==> src/rtl/mtm_alu_sequencer_if.sv <==
// ---------------------------------------------------------------------------
// mtm_alu_sequencer_if
// Bundle of every non-clock/reset signal of mtm_alu_sequencer.
//   byte input side : in_valid, in_data, in_is_cmd -> sequencer; in_ready <- sequencer
//   core side       : core_a, core_b, core_op, core_err, core_dr, core_rst_n
//                     <- sequencer; core_c, core_ctl -> sequencer
//   result side     : res_valid, res_c, res_ctl, res_is_err <- sequencer;
//                     res_ready -> sequencer
//   debug           : seq_state, current FSM state of the sequencer
// Handshakes: a byte is taken on a rising edge with in_valid & in_ready
// (bytes offered while in_ready = 0 are lost); a result is taken on a rising
// edge with res_valid & res_ready, and res_* hold still until then.
// modport slave  : the sequencer view
// modport master : the environment view (deserializer, core, serializer)
// ---------------------------------------------------------------------------
interface mtm_alu_sequencer_if;
   logic        in_valid;
   logic [7:0]  in_data;
   logic        in_is_cmd;
   logic        in_ready;
   logic [32:0] core_a;
   logic [32:0] core_b;
   logic [2:0]  core_op;
   logic [6:0]  core_err;
   logic        core_dr;
   logic        core_rst_n;
   logic [32:0] core_c;
   logic [7:0]  core_ctl;
   logic        res_valid;
   logic        res_ready;
   logic [31:0] res_c;
   logic [7:0]  res_ctl;
   logic        res_is_err;
   logic [1:0]  seq_state;

   modport slave (
      input  in_valid, in_data, in_is_cmd, core_c, core_ctl, res_ready,
      output in_ready, core_a, core_b, core_op, core_err, core_dr, core_rst_n,
             res_valid, res_c, res_ctl, res_is_err, seq_state
   );

   modport master (
      output in_valid, in_data, in_is_cmd, core_c, core_ctl, res_ready,
      input  in_ready, core_a, core_b, core_op, core_err, core_dr, core_rst_n,
             res_valid, res_c, res_ctl, res_is_err, seq_state
   );
endinterface

==> src/rtl/mtm_alu_sequencer.sv <==
// ---------------------------------------------------------------------------
// mtm_alu_sequencer
// Frame controller between the byte deserializer and mtm_Alu_core.
// Collects 8 data bytes (B first, then A, MSB first) and a command byte
// {x, OP[2:0], CRC[3:0]}, checks the frame, drives A/B/OP/err_flags to the
// core with a one-cycle data_ready pulse, captures C/CTL and offers them to
// the serializer.
// Ports:
//   clk  - system clock, rising edge
//   rst  - asynchronous active-high reset
//   bus  - mtm_alu_sequencer_if.slave (byte input, core side, result side)
// Optional feature: define MTM_SEQ_CRC_CHECK_EN to check the CRC4 field of
// the command byte; when undefined the CRC field is ignored and ce = 0.
// ---------------------------------------------------------------------------
module mtm_alu_sequencer #(
   parameter int DATA_BYTES = 8,
   parameter int OP_W       = 3
) (
   input logic                 clk,
   input logic                 rst,
   mtm_alu_sequencer_if.slave  bus
);

   typedef enum logic [1:0] {
      COLLECT = 2'd0,
      START   = 2'd1,
      CAPTURE = 2'd2,
      OUTPUT  = 2'd3
   } state_t;

   state_t      state;
   logic [63:0] ba;       // {B, A} once a full frame has been shifted in
   logic [3:0]  cnt;
   logic        ovf;

   logic [OP_W-1:0] cmd_op;
   logic            de, ce, oe;
   logic [6:0]      err_flags;

   assign cmd_op = bus.in_data[4 +: OP_W];

   // A wrong byte count masks the CRC and opcode checks.
   assign de = (cnt != 4'(DATA_BYTES)) | ovf;

`ifdef MTM_SEQ_CRC_CHECK_EN
   // CRC4, poly x^4+x+1, init 0, bit-serial MSB first.
   function automatic logic [3:0] crc4(input logic [67:0] d);
      logic [3:0] c;
      logic       fb;
      c = '0;
      for (int i = 67; i >= 0; i--) begin
         fb = c[3] ^ d[i];
         c  = {c[2:0], 1'b0} ^ {2'b00, fb, fb};
      end
      return c;
   endfunction

   assign ce = ~de & (crc4({ba, 1'b1, cmd_op}) != bus.in_data[3:0]);

   logic unused_bits;
   assign unused_bits = ^{bus.in_data[7], bus.core_c[32]};
`else
   assign ce = 1'b0;

   logic unused_bits;
   assign unused_bits = ^{bus.in_data[7], bus.in_data[3:0], bus.core_c[32]};
`endif

   assign oe = ~de & ~(cmd_op inside {3'b000, 3'b001, 3'b100, 3'b101});

   assign err_flags = (de | ce | oe) ? {1'b1, de, ce, oe, de, ce, oe} : 7'd0;

   assign bus.core_rst_n = ~rst;
   assign bus.seq_state  = state;

   always_ff @(posedge clk or posedge rst) begin
      if (rst) begin
         state          <= COLLECT;
         ba             <= '0;
         cnt            <= '0;
         ovf            <= 1'b0;
         bus.in_ready   <= 1'b0;
         bus.core_a     <= '0;
         bus.core_b     <= '0;
         bus.core_op    <= '0;
         bus.core_err   <= '0;
         bus.core_dr    <= 1'b0;
         bus.res_valid  <= 1'b0;
         bus.res_c      <= '0;
         bus.res_ctl    <= '0;
         bus.res_is_err <= 1'b0;
      end else begin
         case (state)
            COLLECT: begin
               // in_ready comes up one cycle after reset release.
               bus.in_ready <= 1'b1;
               if (bus.in_valid && bus.in_ready) begin
                  if (bus.in_is_cmd) begin
                     // Core inputs settle together with the dr pulse and
                     // stay put until the next command.
                     bus.core_a   <= {1'b0, ba[31:0]};
                     bus.core_b   <= {1'b0, ba[63:32]};
                     bus.core_op  <= cmd_op;
                     bus.core_err <= err_flags;
                     bus.core_dr  <= 1'b1;
                     bus.in_ready <= 1'b0;
                     state        <= START;
                  end else begin
                     if (cnt < 4'(DATA_BYTES))
                        ba <= {ba[55:0], bus.in_data};
                     else
                        ovf <= 1'b1;
                     if (cnt != 4'hF)
                        cnt <= cnt + 4'd1;
                  end
               end
            end
            START: begin
               bus.core_dr <= 1'b0;
               state       <= CAPTURE;
            end
            CAPTURE: begin
               bus.res_c      <= bus.core_c[31:0];
               bus.res_ctl    <= bus.core_ctl;
               bus.res_is_err <= bus.core_err[6];
               bus.res_valid  <= 1'b1;
               state          <= OUTPUT;
            end
            OUTPUT: begin
               if (bus.res_ready) begin
                  bus.res_valid <= 1'b0;
                  bus.in_ready  <= 1'b1;
                  cnt           <= '0;
                  ovf           <= 1'b0;
                  state         <= COLLECT;
               end
            end
            default: state <= COLLECT;
         endcase
      end
   end

endmodule
==> src/flat_wrapper.sv <==
// flat-port wrapper written by rule: the top's interface ports become plain ports
module mtm_alu_sequencer_flat 
#(
   parameter int DATA_BYTES = 8,
   parameter int OP_W       = 3
)
  (clk, rst, bus_in_valid, bus_in_data, bus_in_is_cmd, bus_core_c, bus_core_ctl, bus_res_ready, bus_in_ready, bus_core_a, bus_core_b, bus_core_op, bus_core_err, bus_core_dr, bus_core_rst_n, bus_res_valid, bus_res_c, bus_res_ctl, bus_res_is_err, bus_seq_state);
  mtm_alu_sequencer_if bus_i ();
  input logic clk;
  input logic rst;
  input wire logic [$bits(bus_i.in_valid)-1:0] bus_in_valid;
  input wire logic [$bits(bus_i.in_data)-1:0] bus_in_data;
  input wire logic [$bits(bus_i.in_is_cmd)-1:0] bus_in_is_cmd;
  input wire logic [$bits(bus_i.core_c)-1:0] bus_core_c;
  input wire logic [$bits(bus_i.core_ctl)-1:0] bus_core_ctl;
  input wire logic [$bits(bus_i.res_ready)-1:0] bus_res_ready;
  output wire logic [$bits(bus_i.in_ready)-1:0] bus_in_ready;
  output wire logic [$bits(bus_i.core_a)-1:0] bus_core_a;
  output wire logic [$bits(bus_i.core_b)-1:0] bus_core_b;
  output wire logic [$bits(bus_i.core_op)-1:0] bus_core_op;
  output wire logic [$bits(bus_i.core_err)-1:0] bus_core_err;
  output wire logic [$bits(bus_i.core_dr)-1:0] bus_core_dr;
  output wire logic [$bits(bus_i.core_rst_n)-1:0] bus_core_rst_n;
  output wire logic [$bits(bus_i.res_valid)-1:0] bus_res_valid;
  output wire logic [$bits(bus_i.res_c)-1:0] bus_res_c;
  output wire logic [$bits(bus_i.res_ctl)-1:0] bus_res_ctl;
  output wire logic [$bits(bus_i.res_is_err)-1:0] bus_res_is_err;
  output wire logic [$bits(bus_i.seq_state)-1:0] bus_seq_state;
  assign bus_i.in_valid = bus_in_valid;
  assign bus_i.in_data = bus_in_data;
  assign bus_i.in_is_cmd = bus_in_is_cmd;
  assign bus_i.core_c = bus_core_c;
  assign bus_i.core_ctl = bus_core_ctl;
  assign bus_i.res_ready = bus_res_ready;
  assign bus_in_ready = bus_i.in_ready;
  assign bus_core_a = bus_i.core_a;
  assign bus_core_b = bus_i.core_b;
  assign bus_core_op = bus_i.core_op;
  assign bus_core_err = bus_i.core_err;
  assign bus_core_dr = bus_i.core_dr;
  assign bus_core_rst_n = bus_i.core_rst_n;
  assign bus_res_valid = bus_i.res_valid;
  assign bus_res_c = bus_i.res_c;
  assign bus_res_ctl = bus_i.res_ctl;
  assign bus_res_is_err = bus_i.res_is_err;
  assign bus_seq_state = bus_i.seq_state;
  mtm_alu_sequencer #(.DATA_BYTES(DATA_BYTES), .OP_W(OP_W)) u_core (.clk(clk), .rst(rst), .bus(bus_i));
endmodule
==> config.mk <==
export PLATFORM = ihp-sg13g2
export DESIGN_NAME = mtm_alu_sequencer_flat
export DESIGN_NICKNAME = d
export VERILOG_FILES = /design/src/rtl/mtm_alu_sequencer_if.sv /design/src/rtl/mtm_alu_sequencer.sv /design/src/flat_wrapper.sv
export SDC_FILE = /design/constraint.sdc
export NUM_CORES = 1
export LEC_CHECK = 0
export ABC_AREA = 1
export BUFFER_PORTS_ARGS = -buffer_cell sg13g2_buf_2
export CORE_UTILIZATION = 59
export CTS_BUF_LIST = sg13g2_buf_2 sg13g2_buf_4 sg13g2_buf_8
export CTS_CLUSTER_SIZE = 8
export DETAILED_ROUTE_END_ITERATION = 10
export PLACE_DENSITY_LB_ADDON = 0.1
export SLEW_MARGIN = 20
export SYNTH_ARGS = -nofsm -noshare
export SYNTH_HDL_FRONTEND = slang
export SYNTH_SLANG_ARGS = --single-unit
==> constraint.sdc <==
create_clock -name clk -period 7.47 [get_ports clk]
set_input_delay 0.3735 -clock clk [delete_from_list [all_inputs] [get_ports clk]]
set_output_delay 0.3735 -clock clk [all_outputs]
set_load 0.02 [all_outputs]
==> results of run 1 <==
## cell families after synthesis
logic type,synth area share
compound gates,0.08719
flops,0.6731
buf+inv,0.07587
mux,0.06603
other cells,0.0005390
simple gates,0.09729
## worst max-delay path by stage
stage / startpoint / to / slack (ns) / cells past startpoint
after floorplan: rst / u_core.ba[0] / 3.68 / 1
after global routing: u_core.bus.seq_state[1] / u_core.bus.core_b[4] / 5.16 / 12
after CTS: u_core.bus.seq_state[1] / u_core.bus.core_b[6] / 5.39 / 12
after global placement: bus_in_is_cmd / u_core.bus.core_b[6] / 5.26 / 14
after detailed placement: bus_in_is_cmd / u_core.bus.core_b[6] / 5.20 / 14
final: u_core.bus.seq_state[1] / u_core.bus.core_b[6] / 5.39 / 12
## metal layers
metal | global-route usage | part of all wire | vias up
Metal4 | 0.0002583 | 0.0067 | 0
Metal3 | 0.1380 | 0.41 | 48
Metal1 | - | - | 2774
Metal2 | 0.2412 | 0.58 | 2428
Metal5 | 0 | 0 | -
## final cells by class
type                    count  share of cell area
clock buffers              49             0.07153
inverters                  74             0.02493
clock inverters             7            0.002358
repair buffers            246              0.1297
multi-input cells         351              0.2088
flip-flops and latches    185              0.5609
tie cells                   4            0.001797
## sequential cells by signal, indices dropped and copies added, names as in the netlist, 2 cells and up
name,count
u_core.cnt,4
u_core.bus.res_c,32
u_core.bus.seq_state,2
u_core.bus.core_b,32
u_core.bus.core_a,32
u_core.bus.res_ctl,8
u_core.ba,64
u_core.bus.core_op,3
u_core.bus.core_err,3
## metrics by stage
stage	power [W]	hold slack, ns	setup WS, ns
floorplan	0.002245	0.2663	3.683
global placement	0.002460	0.2780	5.262
detailed placement	0.002482	0.2804	5.202
CTS	0.003243	0.2340	5.390
global route	0.003353	0.2310	5.157
finish	0.003225	0.2522	5.388
## power breakdown
part	internal [W]	switching, W
clock	0.000483	0.000277
sequential	0.00173	0.0000964
combinational	0.000276	0.000360
## critical path: stages, from the launching register on
cell	delay (ns)
dfrbpq_1	0.25
nor2_2	0.11
nand2_2	0.10
buf_1	0.16
buf_1	0.17
buf_1	0.18
buf_1	0.18
buf_1	0.17
buf_1	0.17
buf_1	0.15
buf_1	0.16
nand2_1	0.08
o21ai_1	0.05
## synthesized netlist by cell type, types with 3 or more instances
| cell | number | area, um2 |
|---|---|---|
| nor2_1 | 13 | 94.35 |
| buf_1 | 7 | 50.80 |
| nand3_1 | 7 | 63.50 |
| buf_8 | 13 | 306.6 |
| nand2_1 | 140 | 1016 |
| buf_4 | 8 | 116.1 |
| dfrbpq_1 | 185 | 9063 |
| a21oi_1 | 7 | 63.50 |
| buf_2 | 11 | 99.79 |
| inv_1 | 74 | 402.8 |
| nand2_2 | 3 | 32.66 |
| mux2_1 | 49 | 889.1 |
| o21ai_1 | 121 | 1098 |
| nand4_1 | 3 | 32.66 |
==> reports/summary.md, run 1 <==
• finished, violations left — result of the run
• max-fanout violations — violations in the final reports
• dfrbpq_1 (185), buf_2 (171), nand2_1 (140) — highest-count cells in the layout ignoring fill and taps
• false — setup repair after global routing missed its margin
• 965 — Total Nets Final
• u_core.bus.seq_state[1] — start of the worst register-to-register path
• 0.5176 — GP Congestion
• 860 — Cell Count Post-Placement
• 158 um — Metal4 routed WL
• done — clock tree from TritonCTS
• 480.3 MHz — highest attainable clock frequency
• 13.73 mm — Metal2 Wirelength
• flip-flop — Worst setup EP type
• 0 — number of antenna violations at the first check in global routing
• flip-flop — Critical Path Source Type
• 0.7272 — Final Core Density
• 5515 — vias in the first global route
• 0.3381 ns — Worst Max-Slew Pin Slew
• 8 — largest fanout on the critical path
• 0.2456 — ratio of cells with drive above 1 in the final layout
• 2.25 ns — critical path arrival
• 0 — final count of hold timing violations
• 199.6 mW/mm2 — pwr dens
• 39 — std cell rows
• 20.68 um2 — synthesized area per cell
• 1 — pins over their fanout limit
• 5 — H-tree Lvls
• bus_in_data[7] — critical hold path startpoint
• 4 — total iterations of the first detailed-routing run
• 0 — GRT overflow
• 194 — violation count after the first detailed-routing iteration
• dfrbpq_1 — most common cell after layout, fill and taps aside
• 5250 — vias after detailed routing
• 0.03462 mm2 — area of the die
• 23.75 mm — final routed wirelength across all metal layers
• 916 — Layout Cells excl Fill
• 0.8651 — relative slew slack
• 49 — Num CTS Buffers
• 651 — post-synthesis cell count
• 0 — total of cells resized after clock tree synthesis
• 3 — hold depth
• 186.1 um — horizontal die dimension
• flip-flop to flip-flop — start-to-end type of the worst setup path
• 177 — io pins
• 0.31 ns — latest clock arrival within the worst-skew pair
• 0 — Setup Viol. Count Final
• 0.2787 — share of the clock period used by the worst path
• 171 — quantity of I/O buffers inserted on ports
• 960 — # fillers
• 186.1 um — vertical die dimension
• 20.00% — area grow syn2layout
• 9.853 mm — wire length on Metal3
• u_core.bus.core_b[6] — critical register-to-register path endpoint
• 12 — number of cells on the worst reg-to-reg path
• 0 — number of tap cells inserted
• 0 — remaining antenna violation count
• 0.6731 — post-synthesis sequential area ratio
• 5.39 ns — reg-to-reg slack, setup
• 0 ns — sum of negative setup slack
• 185 — count of clock tree sinks
• 0 — post-CTS setup buffer count
• 0.01616 mm2 — cell area after layout
• 5.731 — detail-routed via count per cell
• input pin to flip-flop — HP Class
• 1 — yosys synthesis warning count
• 0 — hold buffers post-CTS
• 0.03 ns — clock slew at reported path FFs
• 25.92 um — average routed wire per standard cell
• buf_8 — CTS root buffer
• 0.02222 mm2 — core footprint
• 0 — maxcap violations
• 0.01346 mm2 — mapped cell area
• 0.6060 — initial core utilization
• 18.55 mm — HPWL after detailed placement
• 22 — distinct cell type count of the synthesized netlist
• dfrbpq_1 — Most used DFF post-synth
• 0.004985 ns — final clock skew
• 2.082 ns — shortest period the worst path allows
• 0.002715 V — largest voltage drop on the vdd net
• 7.64 ns — Required @ worst endpoint
• 185 — flops & latches, synth
• 0.009063 mm2 — register area
• 0.09218 — total global routing track utilization
• 0.01496 mm2 — placed standard-cell area
• 0 — number of design rule violations left after detail routing
• 0 — Ant. Diodes
• 17 — pin count of the biggest net entering global routing
• 493.6 nW — Leakage Power
• 0.003373 mm2 — area taken by multi-input logic gates
• u_core.ba[7] — Worst Hold Endpoint
• 36.86 mm — wire length of the first global-routing pass
• 3 — clock tree buffer depth
• 0 — max-slew violation total from the final report
Power figures use the tool's default switching activity.
==> run 2: changes to the inputs <==
--- a/config.mk
+++ b/config.mk
@@ -7,7 +7,7 @@
 export LEC_CHECK = 0
 export ABC_AREA = 1
 export BUFFER_PORTS_ARGS = -buffer_cell sg13g2_buf_2
-export CORE_UTILIZATION = 59
+export CORE_UTILIZATION = 55
 export CTS_BUF_LIST = sg13g2_buf_2 sg13g2_buf_4 sg13g2_buf_8
 export CTS_CLUSTER_SIZE = 8
 export DETAILED_ROUTE_END_ITERATION = 10
==> constraint.sdc (replaced) <==
create_clock -name clk -period 2.1 [get_ports clk]
set_input_delay 0.105 -clock clk [delete_from_list [all_inputs] [get_ports clk]]
set_output_delay 0.105 -clock clk [all_outputs]
set_load 0.02 [all_outputs]
==> reports/summary.md, run 2 (synthesis gave the netlist of run 1 again) <==
• 5.582 — detail-routed via count per cell, -2.6%
• 0 — number of antenna violations at the first check in global routing, unchanged
• 5454 — vias after detailed routing, +3.9%
• u_core.bus.seq_state[1] — start of the worst register-to-register path
• 679.6 mW/mm2 — pwr dens, +240%
• 0.5569 — initial core utilization, -0.04907
• 191.5 um — vertical die dimension, +2.9%
• flip-flop to flip-flop — start-to-end type of the worst setup path
• 0.03 ns — clock slew at reported path FFs, about the same
• 3 — number of buffers and inverters on the critical path, -5
• 0 — max-slew violation total from the final report, unchanged
• 874 — Cell Count Post-Placement, +1.6%
• finished, violations left — result of the run
• 0 — post-CTS setup buffer count, unchanged
• 0 — number of tap cells inserted, unchanged
• 0.03666 mm2 — area of the die, +5.9%
• flip-flop — Critical Path Source Type
• 5 — H-tree Lvls, unchanged
• 0.007931 V — largest voltage drop on the vdd net, +190%
• 8 — largest fanout on the critical path, unchanged
• 3 — hold depth, unchanged
• bus_in_data[6] — critical hold path startpoint
• 49 — Num CTS Buffers, unchanged
• 635.7 MHz — highest attainable clock frequency, +32%
• 1.573 ns — shortest period the worst path allows, -0.5088 ns
• 191.5 um — horizontal die dimension, +2.9%
• 26.55% — area grow syn2layout
• 0.8270 — relative slew slack, -0.03814
• dfrbpq_1 (185), buf_2 (177), nand2_1 (140) — highest-count cells in the layout ignoring fill and taps
• input pin to flip-flop — HP Class
• u_core.ba[60] — critical register-to-register path endpoint
• 0 — Ant. Diodes, unchanged
• 0.7491 — share of the clock period used by the worst path, +0.4704
• buf_2 — CP dominant cell by count
• 26.16 um — average routed wire per standard cell, +0.92%
• 0 — Setup Viol. Count Final, unchanged
• 0 — maxcap violations, unchanged
• simple AND/OR/NAND/NOR gates — cell type group with the largest total delay on the critical path
• 1 — pins over their fanout limit, unchanged
• 39.50 mm — wire length of the first global-routing pass, +7.2%
• done — clock tree from TritonCTS
• 185 — count of clock tree sinks, unchanged
• nor2_2, nand4_1, buf_2, buf_2, buf_1, o21ai_1 — cells along the critical path
• 0 — GRT overflow, unchanged
• 0.5207 — GP Congestion, +0.60%
• false — setup repair after global routing missed its margin
• max-fanout violations — violations in the final reports
• 1.74 ns — critical path arrival, -0.51 ns
• 0 — number of design rule violations left after detail routing, unchanged
• 0.4338 ns — Worst Max-Slew Pin Slew, +0.09562 ns
• 6 — number of cells on the worst reg-to-reg path, -6
• buf_8 — CTS root buffer
• 0.09308 — total global routing track utilization, +0.0008992
• 0.005336 ns — final clock skew, +0.0003503 ns
• 1026 — Total Nets Final, +6.3%
• 256 um — Metal4 routed WL, +62%
• 2.26 ns — Required @ worst endpoint, -5.38 ns
• 0.42 ns — Max stage delay on crit path, +0.17 ns
• u_core.ba — register with the most flip-flops
• 17 — pin count of the biggest net entering global routing, unchanged
• 580.4 nW — Leakage Power, +18%
• nand4_1 — cell with the largest stage delay on the worst path
• 25.56 mm — final routed wirelength across all metal layers, +7.6%
• 19.26 mm — HPWL after detailed placement, +3.8%
• 177 — io pins, unchanged
• dfrbpq_1 — most common cell after layout, fill and taps aside
• flip-flop — Worst setup EP type
• 0.53 ns — reg-to-reg slack, setup, -4.86 ns
• 64 — max FFs per register, unchanged
• 0.2375 — ratio of cells with drive above 1 in the final layout, -0.008172
• 0 — final count of hold timing violations, unchanged
• 3 — clock tree buffer depth, unchanged
• 0.31 ns — latest clock arrival within the worst-skew pair, about the same
• 0.02418 mm2 — core footprint, +8.8%
• 0 — remaining antenna violation count, unchanged
• 41 — std cell rows, +5.1%
• 14.98 mm — Metal2 Wirelength, +9.1%
• 1054 — # fillers, +9.8%
• 248 — violation count after the first detailed-routing iteration, +28%
• 4 — total iterations of the first detailed-routing run, unchanged
• 977 — Layout Cells excl Fill, +6.7%
• 5748 — vias in the first global route, +4.2%
• 171 — quantity of I/O buffers inserted on ports, unchanged
• 0 ns — sum of negative setup slack, unchanged
• 10.33 mm — wire length on Metal3, +4.8%
• u_core.ba[6] — Worst Hold Endpoint
==> run 2: cell count changes in the layout (fill, tap and decap cells not counted), sizes merged <==
cell	previous run	this run
buf	295	309
dlygate4sd3	0	47
==> run 2: where the power goes <==
group / switching [W] / internal [W] / total, W
logic: 0.00132 / 0.00104 / 0.00235
clock network: 0.000986 / 0.00172 / 0.00270
registers: 0.000360 / 0.00616 / 0.00652
total: 0.00266 / 0.00892 / 0.0116
==> run 2: layout make-up <==
type                            count  area [um2]  share of cell area
Clock buffer                       49        1156             0.06783
Inverter                           74       404.6             0.02375
Clock inverter                      7       38.10            0.002236
Tie cell                            4       29.03            0.001704
Timing Repair Buffer              307        2976              0.1746
Multi-Input combinational cell    351        3373              0.1980
Sequential cell                   185        9063              0.5319
==> run 2: worst reg2reg max path, stage delays in order (launching register included) <==
cell      delay [ns]
dfrbpq_1        0.23
nor2_2          0.17
nand4_1         0.42
buf_2           0.25
buf_2           0.11
buf_1           0.14
o21ai_1         0.13
==> run 2: layer usage <==
metal   track usage  share of wire
Metal5            0              0
Metal4            0          0.010
Metal3       0.1370           0.40
Metal2       0.2473           0.59
==> run 2: repair_timing <==
| action | in CTS | in global routing |
|---|---|---|
| gates resized for setup | 0 | 0 |
| hold buffers | 45 | 2 |
| hold endpoints to repair | 45 | 2 |
==> run 2: worst max path at each step <==
stage	cells after the start	slack, ns	to	from
after floorplan	1	0.16	u_core.ba[0]	rst
after global placement	5	0.67	u_core.ba[8]	u_core.bus.seq_state[1]
after detailed placement	6	0.51	u_core.ba[55]	u_core.bus.seq_state[1]
after CTS	6	0.50	u_core.ba[55]	u_core.bus.seq_state[1]
after global routing	7	0.37	u_core.ba[53]	u_core.bus.seq_state[1]
final	6	0.53	u_core.ba[60]	u_core.bus.seq_state[1]
==> run 2: through the flow <==
step	hold slack [ns]	total power (W)	utilization	setup slack, ns	cell area (um2)
after floorplan	0.2191	0.007954	-	0.1581	13490
after global placement	0.2777	0.008767	0.6233	0.6750	15070
after detailed placement	0.2805	0.008861	0.6236	0.5098	15080
after CTS	0.0002227	0.01162	0.7034	0.4975	17010
after global routing	0.001157	0.01203	0.7048	0.3713	17040
final	0.01217	0.01158	0.7048	0.5269	17040
